**src/rtl/bit_collector_if.sv**
```systemverilog
// bit_collector_if: serial-bit input strobes and downstream FIFO push bus
// for bit_collector.
//   data_in       serial data bit (asynchronous)
//   write_in      bit strobe (asynchronous level)
//   enqueue_in    word-commit strobe (asynchronous level)
//   fifo_full     downstream FIFO cannot accept a push this cycle
//   push_out      one-cycle push pulse to the FIFO
//   push_data     assembled word, zero unless push_out=1
//   ready_out     collector idle and able to take a new word
//   bit_count_out bits collected in the current word
//   error_out     sticky protocol-error flag
// The slave modport is the collector side; master is the producer/FIFO side.
interface bit_collector_if #(
  parameter int WIDTH = 8
);
  logic             data_in;
  logic             write_in;
  logic             enqueue_in;
  logic             fifo_full;
  logic             push_out;
  logic [WIDTH-1:0] push_data;
  logic             ready_out;
  logic [3:0]       bit_count_out;
  logic             error_out;

  modport slave (
    input  data_in, write_in, enqueue_in, fifo_full,
    output push_out, push_data, ready_out, bit_count_out, error_out
  );

  modport master (
    output data_in, write_in, enqueue_in, fifo_full,
    input  push_out, push_data, ready_out, bit_count_out, error_out
  );
endinterface

```
**src/rtl/bit_collector.sv**
```systemverilog
// bit_collector: assembles WIDTH serial bits (LSB first) strobed by an
// asynchronous write_in level into a word, and pushes the word to a
// downstream FIFO when an asynchronous enqueue_in level rises.
// Ports:
//   clock_1MHz  sole clock, rising edge
//   rst         synchronous active-low reset
//   bus         bit_collector_if.slave (strobes in, FIFO push/status out)
// Parameters: SYNC_STAGES synchronizer depth, WIDTH bits per word (<= 15).
module bit_collector #(
  parameter int SYNC_STAGES = 2,
  parameter int WIDTH       = 8
) (
  input  logic           clock_1MHz,
  input  logic           rst,
  bit_collector_if.slave bus
);
  localparam logic [3:0] FULL_CNT = 4'(WIDTH);

  typedef enum logic [1:0] {
    COLLECT    = 2'd0,
    WAIT_SPACE = 2'd1,
    PUSH       = 2'd2
  } state_t;

  logic [SYNC_STAGES-1:0] r_data_sync, r_wr_sync, r_enq_sync, r_sync_vld;
  logic                   w_data_s, w_wr_s, w_enq_s, w_sync_ok;
  logic                   r_wr_prev, r_enq_prev;
  logic                   r_wr_arm, r_enq_arm;
  logic                   r_wr_evt, r_enq_evt, r_wr_bit;

  state_t                 r_state, w_state_nxt;
  logic [3:0]             r_count, w_count_nxt;
  logic [WIDTH-1:0]       r_shift, w_shift_nxt;
  logic                   r_err, w_err_nxt;

  assign w_data_s  = r_data_sync[SYNC_STAGES-1];
  assign w_wr_s    = r_wr_sync[SYNC_STAGES-1];
  assign w_enq_s   = r_enq_sync[SYNC_STAGES-1];
  // High once the synchronizer outputs reflect inputs sampled after reset.
  assign w_sync_ok = r_sync_vld[SYNC_STAGES-1];

  // Synchronizers and registered edge detectors. A strobe only becomes
  // "armed" after it has been observed low post-reset, so a level held high
  // through reset release cannot masquerade as a fresh rising edge.
  always_ff @(posedge clock_1MHz) begin
    if (!rst) begin
      r_data_sync <= '0;
      r_wr_sync   <= '0;
      r_enq_sync  <= '0;
      r_sync_vld  <= '0;
      r_wr_prev   <= 1'b0;
      r_enq_prev  <= 1'b0;
      r_wr_arm    <= 1'b0;
      r_enq_arm   <= 1'b0;
      r_wr_evt    <= 1'b0;
      r_enq_evt   <= 1'b0;
      r_wr_bit    <= 1'b0;
    end else begin
      r_data_sync <= SYNC_STAGES'({r_data_sync, bus.data_in});
      r_wr_sync   <= SYNC_STAGES'({r_wr_sync, bus.write_in});
      r_enq_sync  <= SYNC_STAGES'({r_enq_sync, bus.enqueue_in});
      r_sync_vld  <= SYNC_STAGES'({r_sync_vld, 1'b1});
      r_wr_prev   <= w_wr_s;
      r_enq_prev  <= w_enq_s;
      r_wr_arm    <= r_wr_arm  | (w_sync_ok & ~w_wr_s);
      r_enq_arm   <= r_enq_arm | (w_sync_ok & ~w_enq_s);
      r_wr_evt    <= w_wr_s  & ~r_wr_prev  & r_wr_arm;
      r_enq_evt   <= w_enq_s & ~r_enq_prev & r_enq_arm;
      // Data bit captured alongside the write event it belongs to.
      r_wr_bit    <= w_data_s;
    end
  end

  // ---- stage boundary: events -> FSM / word assembly ----
  always_ff @(posedge clock_1MHz) begin
    if (!rst) begin
      r_state <= COLLECT;
      r_count <= 4'd0;
      r_shift <= '0;
      r_err   <= 1'b0;
    end else begin
      r_state <= w_state_nxt;
      r_count <= w_count_nxt;
      r_shift <= w_shift_nxt;
      r_err   <= w_err_nxt;
    end
  end

  always_comb begin
    w_state_nxt = r_state;
    w_count_nxt = r_count;
    w_shift_nxt = r_shift;
    w_err_nxt   = r_err;
    unique case (r_state)
      COLLECT: begin
        // Enqueue wins over a simultaneous write; the write is dropped.
        if (r_enq_evt) begin
          if (r_count == FULL_CNT) begin
            w_state_nxt = bus.fifo_full ? WAIT_SPACE : PUSH;
          end else begin
            w_count_nxt = 4'd0;
            w_shift_nxt = '0;
            w_err_nxt   = 1'b1;
          end
        end else if (r_wr_evt) begin
          if (r_count == FULL_CNT) begin
            w_err_nxt = 1'b1;
          end else begin
            // Register is cleared between words, so OR-ing places the bit.
            w_shift_nxt = r_shift | (WIDTH'(r_wr_bit) << r_count);
            w_count_nxt = r_count + 4'd1;
          end
        end
      end
      WAIT_SPACE: begin
        if (r_wr_evt) w_err_nxt = 1'b1;
        if (!bus.fifo_full) w_state_nxt = PUSH;
      end
      PUSH: begin
        if (r_wr_evt) w_err_nxt = 1'b1;
        w_count_nxt = 4'd0;
        w_shift_nxt = '0;
        w_state_nxt = COLLECT;
      end
      default: w_state_nxt = COLLECT;
    endcase
  end

  assign bus.push_out      = (r_state == PUSH);
  assign bus.push_data     = (r_state == PUSH) ? r_shift : '0;
  assign bus.ready_out     = (r_state == COLLECT) && (r_count == 4'd0) && !bus.fifo_full;
  assign bus.bit_count_out = r_count;
  assign bus.error_out     = r_err;
endmodule

```
**src/flat_wrapper.sv**
```systemverilog
// flat-port wrapper written by rule: the top's interface ports become plain ports
module bit_collector_flat 
#(
  parameter int SYNC_STAGES = 2,
  parameter int WIDTH       = 8
)
  (clock_1MHz, rst, bus_data_in, bus_write_in, bus_enqueue_in, bus_fifo_full, bus_push_out, bus_push_data, bus_ready_out, bus_bit_count_out, bus_error_out);
  bit_collector_if #(.WIDTH(WIDTH)) bus_i ();
  input  logic clock_1MHz;
  input  logic rst;
  input wire logic [$bits(bus_i.data_in)-1:0] bus_data_in;
  input wire logic [$bits(bus_i.write_in)-1:0] bus_write_in;
  input wire logic [$bits(bus_i.enqueue_in)-1:0] bus_enqueue_in;
  input wire logic [$bits(bus_i.fifo_full)-1:0] bus_fifo_full;
  output wire logic [$bits(bus_i.push_out)-1:0] bus_push_out;
  output wire logic [$bits(bus_i.push_data)-1:0] bus_push_data;
  output wire logic [$bits(bus_i.ready_out)-1:0] bus_ready_out;
  output wire logic [$bits(bus_i.bit_count_out)-1:0] bus_bit_count_out;
  output wire logic [$bits(bus_i.error_out)-1:0] bus_error_out;
  assign bus_i.data_in = bus_data_in;
  assign bus_i.write_in = bus_write_in;
  assign bus_i.enqueue_in = bus_enqueue_in;
  assign bus_i.fifo_full = bus_fifo_full;
  assign bus_push_out = bus_i.push_out;
  assign bus_push_data = bus_i.push_data;
  assign bus_ready_out = bus_i.ready_out;
  assign bus_bit_count_out = bus_i.bit_count_out;
  assign bus_error_out = bus_i.error_out;
  bit_collector #(.SYNC_STAGES(SYNC_STAGES), .WIDTH(WIDTH)) u_core (.clock_1MHz(clock_1MHz), .rst(rst), .bus(bus_i));
endmodule
```
**config.mk**
```make
export PLATFORM = ihp-sg13g2
export DESIGN_NAME = bit_collector_flat
export DESIGN_NICKNAME = d
export VERILOG_FILES = /design/src/rtl/bit_collector_if.sv /design/src/rtl/bit_collector.sv /design/src/flat_wrapper.sv
export SDC_FILE = /design/constraint.sdc
export NUM_CORES = 1
export LEC_CHECK = 0
export ABC_AREA = 1
export BUFFER_PORTS_ARGS = -buffer_cell sg13g2_buf_2
export CAP_MARGIN = 20
export CELL_PAD_IN_SITES_DETAIL_PLACEMENT = 1
export CELL_PAD_IN_SITES_GLOBAL_PLACEMENT = 2
export CORE_MARGIN = 20
export CORE_UTILIZATION = 40
export CTS_CLUSTER_DIAMETER = 120
export DETAILED_ROUTE_END_ITERATION = 12
export PLACE_DENSITY_LB_ADDON = 0.1
export SLEW_MARGIN = 30
export SYNTH_ARGS = -nofsm -noshare
export SYNTH_HDL_FRONTEND = slang
export SYNTH_SLANG_ARGS = --single-unit
```
**constraint.sdc**
```tcl
create_clock -name clock_1MHz -period 2.8 [get_ports clock_1MHz]
set_input_delay 0.56 -clock clock_1MHz [delete_from_list [all_inputs] [get_ports clock_1MHz]]
set_output_delay 0.56 -clock clock_1MHz [all_outputs]
set_load 0.02 [all_outputs]
```
==> impl_metrics.yaml, run 1 <==
routing:
  first_pass_iters: 4
  totalWireLength_um: 5120
  ant_nets: 0
  vias: 1288
  vias_per_cell: 4.93
  detail_route.iter0.violations: 37
  wire_per_inst_um: 19.6
  drc: 0
floorplan:
  io_pins: 21
  die_area_um2: 15700
  coreArea_um2: 6740
  rows: 21
  tap_cells: 0
  initial_core_util: 0.430
  dieWidth_um: 125
  die_h_um: 125
grt:
  grt_max_degree: 9
  grt_usage: 0.0489
  grt_pass1_vias: 1407
  grt.overflow.total: 0
  antenna_found_initial: 0
  grt_pass1_wl_um: 8420
power_and_ir_drop:
  p_leak_uw: 0.195
  vdd_ir_drop_max_mv: 2.45
  p_clk_frac: 0.260
  p_sw_frac: 0.162
  pwr-share-comb: 0.052
  powerDensity_nw_per_um2: 258
  power_frac_seq: 0.688
  p_switching_uw: 142
  p_int_uw: 730
worst_setup_path:
  reg2reg_from: "u_core.bus.bit_count_out[0]"
  crit_fanout: 8
  slowest_delay_ns: 0.21
  crit_path_end_kind: "output pin"
  worst_ep_required_time_ns: 2.24
  r2r_setup_slack_ns: 1.52
  slowest_stage: "dfrbpq_1"
  start_kind: "register"
  critPathKind: "register to output pin"
  timing.rr.end: "u_core.bus.bit_count_out[0]"
  reg2reg_depth: 9
  worstPathCellList: "inv_1, nor2_1, inv_1, nor2_1, buf_2"
  cp.arrival_ns: 1.05
synthesis:
  yosysTopAreaCellShare: 0.506
  synth.area.top_cells: "dfrbpq_1 (51%), nand2_1 (10%), nor2_2 (7.1%)"
  synthCells: 200
  synth_warnings: 1
  synth.largest_area_cell: "dfrbpq_1"
  syn-mean-instance-area_um2: 14.5
  synth.distinct_cells: 24
  seq_area_frac_synth: 0.506
  ys_ff_latch: 30
  synth_area_um2: 2900
clock_tree:
  cts_sinks: 30
  cts.clk_slew.worst_paths_ns: 0.04
  clockRootBuffer: "buf_4"
  hold_buffers: 0
  cts_tree: "built"
  clock_path_buffers: 2
  insertion_delay_ns: 0.22
  cts_resized: 0
  post-cts-setup-buffers: 0
  cts.htree.levels: 3
  cts-buffers-inserted: 9
final_layout:
  fin_area_um2: 3380
  drive_gt1_frac: 0.207
  diodes: 0
  area_growth_pct: 16.4
  fillers: 502
  nets: 267
  utilization: 0.501
place:
  gp_congestion: 0.482
  port_buffers: 20
  dp_hpwl_um: 4060
  postPlaceCellArea_um2: 3240
  pre_cts_slack_ns: 1.30
sta:
  slew_headroom: 0.912
  setup_violations: 0
  worst_slack_ns: 1.19
  holdWs_ns: 0.240
  fin_tns_setup_ns: 0
  slew_violations: 0
  worst_slew_pin_slew_ns: 0.220
  hold_viol_final: 0
  rsz0062_at_grt: "false"
  skew_ns: 0.00824
  max_freq_ghz: 0.622
  drv_fanout: 0
  fin_crit_sh: 0.574
  period_minus_slack_ns: 1.61
hold_path:
  min-delay-start: "u_core.r_wr_prev"
  holdPathEnd: "u_core.r_wr_evt"
  hp-class: "register to register"
  worstHoldPathCells: 1
job:
  cap_violations: 0
outcome:
  status: "finished, final reports clean"
## cell usage after synthesis
cell type	n
a21o_1	1
a21oi_1	4
a22oi_1	1
buf_1	1
buf_16	1
buf_2	2
buf_4	1
buf_8	1
dfrbpq_1	30
inv_1	31
inv_4	2
nand2_1	41
nand2_2	1
nand2b_1	2
nand3_1	17
nand3b_1	1
nor2_1	21
nor2_2	19
nor2b_1	1
nor2b_2	3
nor3_1	6
nor4_1	2
o21ai_1	10
tiehi	1
## logic make-up (layout without fill, tap and decap cells)
| family | count (synthesis) | after routing | synth area share |
|---|---|---|---|
| other | 1 | 30 | 0.00250 |
| AOI/OAI and AO/OA | 16 | 16 | 0.0519 |
| and+or+nand+nor | 114 | 114 | 0.336 |
| DFF | 30 | 30 | 0.506 |
| buffers and inverters | 39 | 71 | 0.103 |
## through the flow
stage | instances | total power (uW)
global route | 261 | 903
global placement | 250 | 649
detailed placement | 250 | 651
finish | 261 | 872
floorplan | 229 | 640
CTS | 261 | 879
## layout by cell type, fill, tap and decap left out, drive strengths merged
cell	netlist	final
tiehi	1	30
nor4	2	2
nand2b	2	2
a22oi	1	1
dfrbpq	30	30
nor2b	4	4
nor3	6	6
nand2	42	42
nand3b	1	1
nand3	17	17
o21ai	10	10
nor2	40	40
buf	6	36
a21oi	4	4
inv	33	35
a21o	1	1
## power by group through the flow
stage / logic [uW] / registers (uW) / clock network [uW]
global placement: 43.3 / 606 / 0
global route: 52.1 / 600 / 250
CTS: 45.3 / 600 / 234
detailed placement: 45.0 / 606 / 0
floorplan: 34.4 / 606 / 0
finish: 45.2 / 600 / 227
## final cells by class
| type | count | area (um^2) | share of cell area |
|---|---|---|---|
| inverters | 33 | 191 | 0.0564 |
| clock inverters | 2 | 10.9 | 0.00322 |
| multi-input cells | 130 | 1130 | 0.334 |
| flip-flops and latches | 30 | 1470 | 0.435 |
| tie cells | 30 | 218 | 0.0644 |
| clock buffers | 9 | 131 | 0.0387 |
| repair buffers | 27 | 232 | 0.0687 |
## registers in the layout, indices dropped and copies added, names as in the netlist, 2 cells and up
register and cells:
u_core.r_shift 8, u_core.r_data_sync 2, u_core.r_state 2, u_core.bus.bit_count_out 4, u_core.r_enq_sync 2, u_core.r_sync_vld 2, u_core.r_wr_sync 2
## how the worst max path moves through the flow
stage	from	endpoint	slack [ns]	cells after the start
detailed placement	bus_fifo_full	bus_ready_out	1.30	3
floorplan	bus_fifo_full	bus_ready_out	1.34	1
finish	u_core.r_state[1]	bus_push_data[3]	1.19	5
global route	u_core.r_state[1]	bus_push_data[4]	1.03	5
global placement	bus_fifo_full	bus_ready_out	1.33	3
CTS	u_core.r_state[1]	bus_push_data[4]	1.16	5
## worst max-delay path, delay by kind of cell, from the launching register on
| family | cells | cell delay (ns) |
|---|---|---|
| buffers and inverters | 3 | 0.39 |
| DFF | 1 | 0.21 |
| and+or+nand+nor | 2 | 0.23 |
## layer usage
| layer | global-route usage | wire length [um] | vias up |
|---|---|---|---|
| Metal1 | - | - | 731 |
| Metal2 | 0.130 | 2950 | 553 |
| Metal3 | 0.0728 | 2160 | 4 |
| Metal4 | 0 | 12 | 0 |
| Metal5 | 0 | 0 | - |
No activity file was read; power rests on OpenSTA's default activity.
==> run 2: changes to the inputs <==
- CORE_UTILIZATION: 40 -> 33
- clock period: 2.8 -> 1.3 ns (I/O delays scaled with it)
==> run 2 against run 1 <==
Effect of this change:
- die area up 14%
- sequential power up 120%
- combinational power up 120%
- via count unchanged
- wire length up 1.0%
- cell area up 1.6%
- hold slack worse by 0.055 ns
- utilization down 9.7 points
- final cell count up 1.5%
- critical path type unchanged
- largest cell class unchanged
==> impl_metrics.yaml, run 2 (synthesis results as in run 1) <==
clock_tree:
  clock_path_buffers: 2
  cts-buffers-inserted: 9
  cts_tree: "built"
  clockRootBuffer: "buf_4"
  hold_buffers: 0
  insertion_delay_ns: 0.22
  cts.htree.levels: 3
  cts_sinks: 30
  post-cts-setup-buffers: 0
  cts.clk_slew.worst_paths_ns: 0.04
grt:
  antenna_found_initial: 0
  grt_max_degree: 9
  grt.overflow.total: 0
  grt_usage: 0.0444
  grt_pass1_vias: 1430
  grt_pass1_wl_um: 8490
sta:
  slew_headroom: 0.935
  drv_fanout: 0
  hold_viol_final: 0
  rsz0062_at_grt: "false"
  skew_ns: 0.00502
  fin_crit_sh: 0.924
  fin_tns_setup_ns: 0
  period_minus_slack_ns: 1.20
  slew_violations: 0
  worst_slew_pin_slew_ns: 0.162
  setup_violations: 0
  max_freq_ghz: 0.832
  worst_slack_ns: 0.0984
floorplan:
  rows: 24
  die_h_um: 134
  die_area_um2: 17900
  coreArea_um2: 8490
  io_pins: 21
  dieWidth_um: 134
  tap_cells: 0
  initial_core_util: 0.342
routing:
  totalWireLength_um: 5170
  wire_per_inst_um: 19.5
  ant_nets: 0
  wl_metal4_um: 39
  vias_per_cell: 4.86
  metal2_length_um: 2660
  detail_route.iter0.violations: 34
  route.metal3.wl_um: 2470
  first_pass_iters: 4
  drc: 0
  vias: 1288
hold_path:
  hp-class: "input port to register"
  min-delay-start: "bus_data_in"
  worstHoldPathCells: 3
power_and_ir_drop:
  p_leak_uw: 0.300
  powerDensity_nw_per_um2: 547
  vdd_ir_drop_max_mv: 3.62
  totalPowerFinal_uw: 1880
final_layout:
  area_growth_pct: 18.2
  largest_register_ffs: 8
  diodes: 0
  largest-register: "u_core.r_shift"
  fillers: 644
  layout_commonest_cell: "nand2_1"
  drive_gt1_frac: 0.215
  instances_no_fill: 265
  final_cell_mix: "nand2_1 (41), inv_1 (32), dfrbpq_1 (30), tiehi (30)"
  nets: 271
place:
  port_buffers: 20
  placed_cells: 254
  pre_cts_slack_ns: 0.122
  gp_congestion: 0.473
  dp_hpwl_um: 4050
job:
  cap_violations: 0
worst_setup_path:
  critPathCapture: "bus_ready_out"
  critPathKind: "register to output pin"
  cp.arrival_ns: 0.94
  crit_fanout: 6
  worst_ep_required_time_ns: 1.04
  timing.rr.end: "u_core.r_shift[1]"
  reg2reg_depth: 8
  start_kind: "register"
  crit_path_start: "u_core.bus.bit_count_out[2]"
  crit_path_end_kind: "output pin"
  reg2reg_from: "u_core.bus.bit_count_out[0]"
  r2r_setup_slack_ns: 0.14
outcome:
  status: "finished, final reports clean"
==> run 2: cell types whose count changed in the layout (fill, tap and decap cells not counted), sizes merged <==
cell | previous run | this run
buf | 36 | 40
==> run 2: worst max-delay path, stage by stage, from the launching register on <==
cell and delay [ns]:
dfrbpq_1 0.23, inv_1 0.09, nand2_1 0.10, nor4_1 0.17, buf_2 0.14
==> run 2: timing repair <==
item,in CTS,in global routing
setup endpoints to repair,8,2
gates resized for setup,2,1
pin swaps,0,0
endpoints found under the hold margin,0,0
==> run 2: worst min-delay path by stage <==
stage | endpoint | slack (ns)
global placement | u_core.r_enq_evt | 0.22
finish | u_core.r_data_sync[0] | 0.18
CTS | u_core.r_data_sync[0] | 0.18
detailed placement | u_core.r_enq_evt | 0.23
floorplan | u_core.r_enq_evt | 0.22
global route | u_core.r_data_sync[0] | 0.17
==> run 2: layout make-up <==
type | instances | area, um^2 | share of cell area
clock buffers | 9 | 131 | 0.0381
flip-flops and latches | 30 | 1470 | 0.428
multi-input cells | 130 | 1130 | 0.329
tie cells | 30 | 218 | 0.0634
repair buffers | 31 | 278 | 0.0809
clock inverters | 2 | 10.9 | 0.00317
inverters | 33 | 196 | 0.0571
==> run 2: power by group <==
group | total, uW | internal (uW) | switching, uW
logic | 100 | 36.9 | 63.4
clock network | 488 | 257 | 230
registers | 1290 | 1280 | 9.70
total | 1880 | 1580 | 304
==> run 2: per-stage QoR <==
stage               hold WS [ns]  area [um^2]   util
finish                     0.185         3430  0.404
global route               0.171         3430  0.404
CTS                        0.176         3430  0.404
detailed placement         0.228         3280  0.387
global placement           0.225         3280  0.387
floorplan                  0.222         3110      -
==> run 2: metal layers <==
layer | vias up | part of all wire | track usage
Metal4 | 0 | 0.0075 | 0
Metal2 | 541 | 0.51 | 0.104
Metal1 | 741 | - | -
Metal3 | 6 | 0.48 | 0.0765
Metal5 | - | 0 | 0
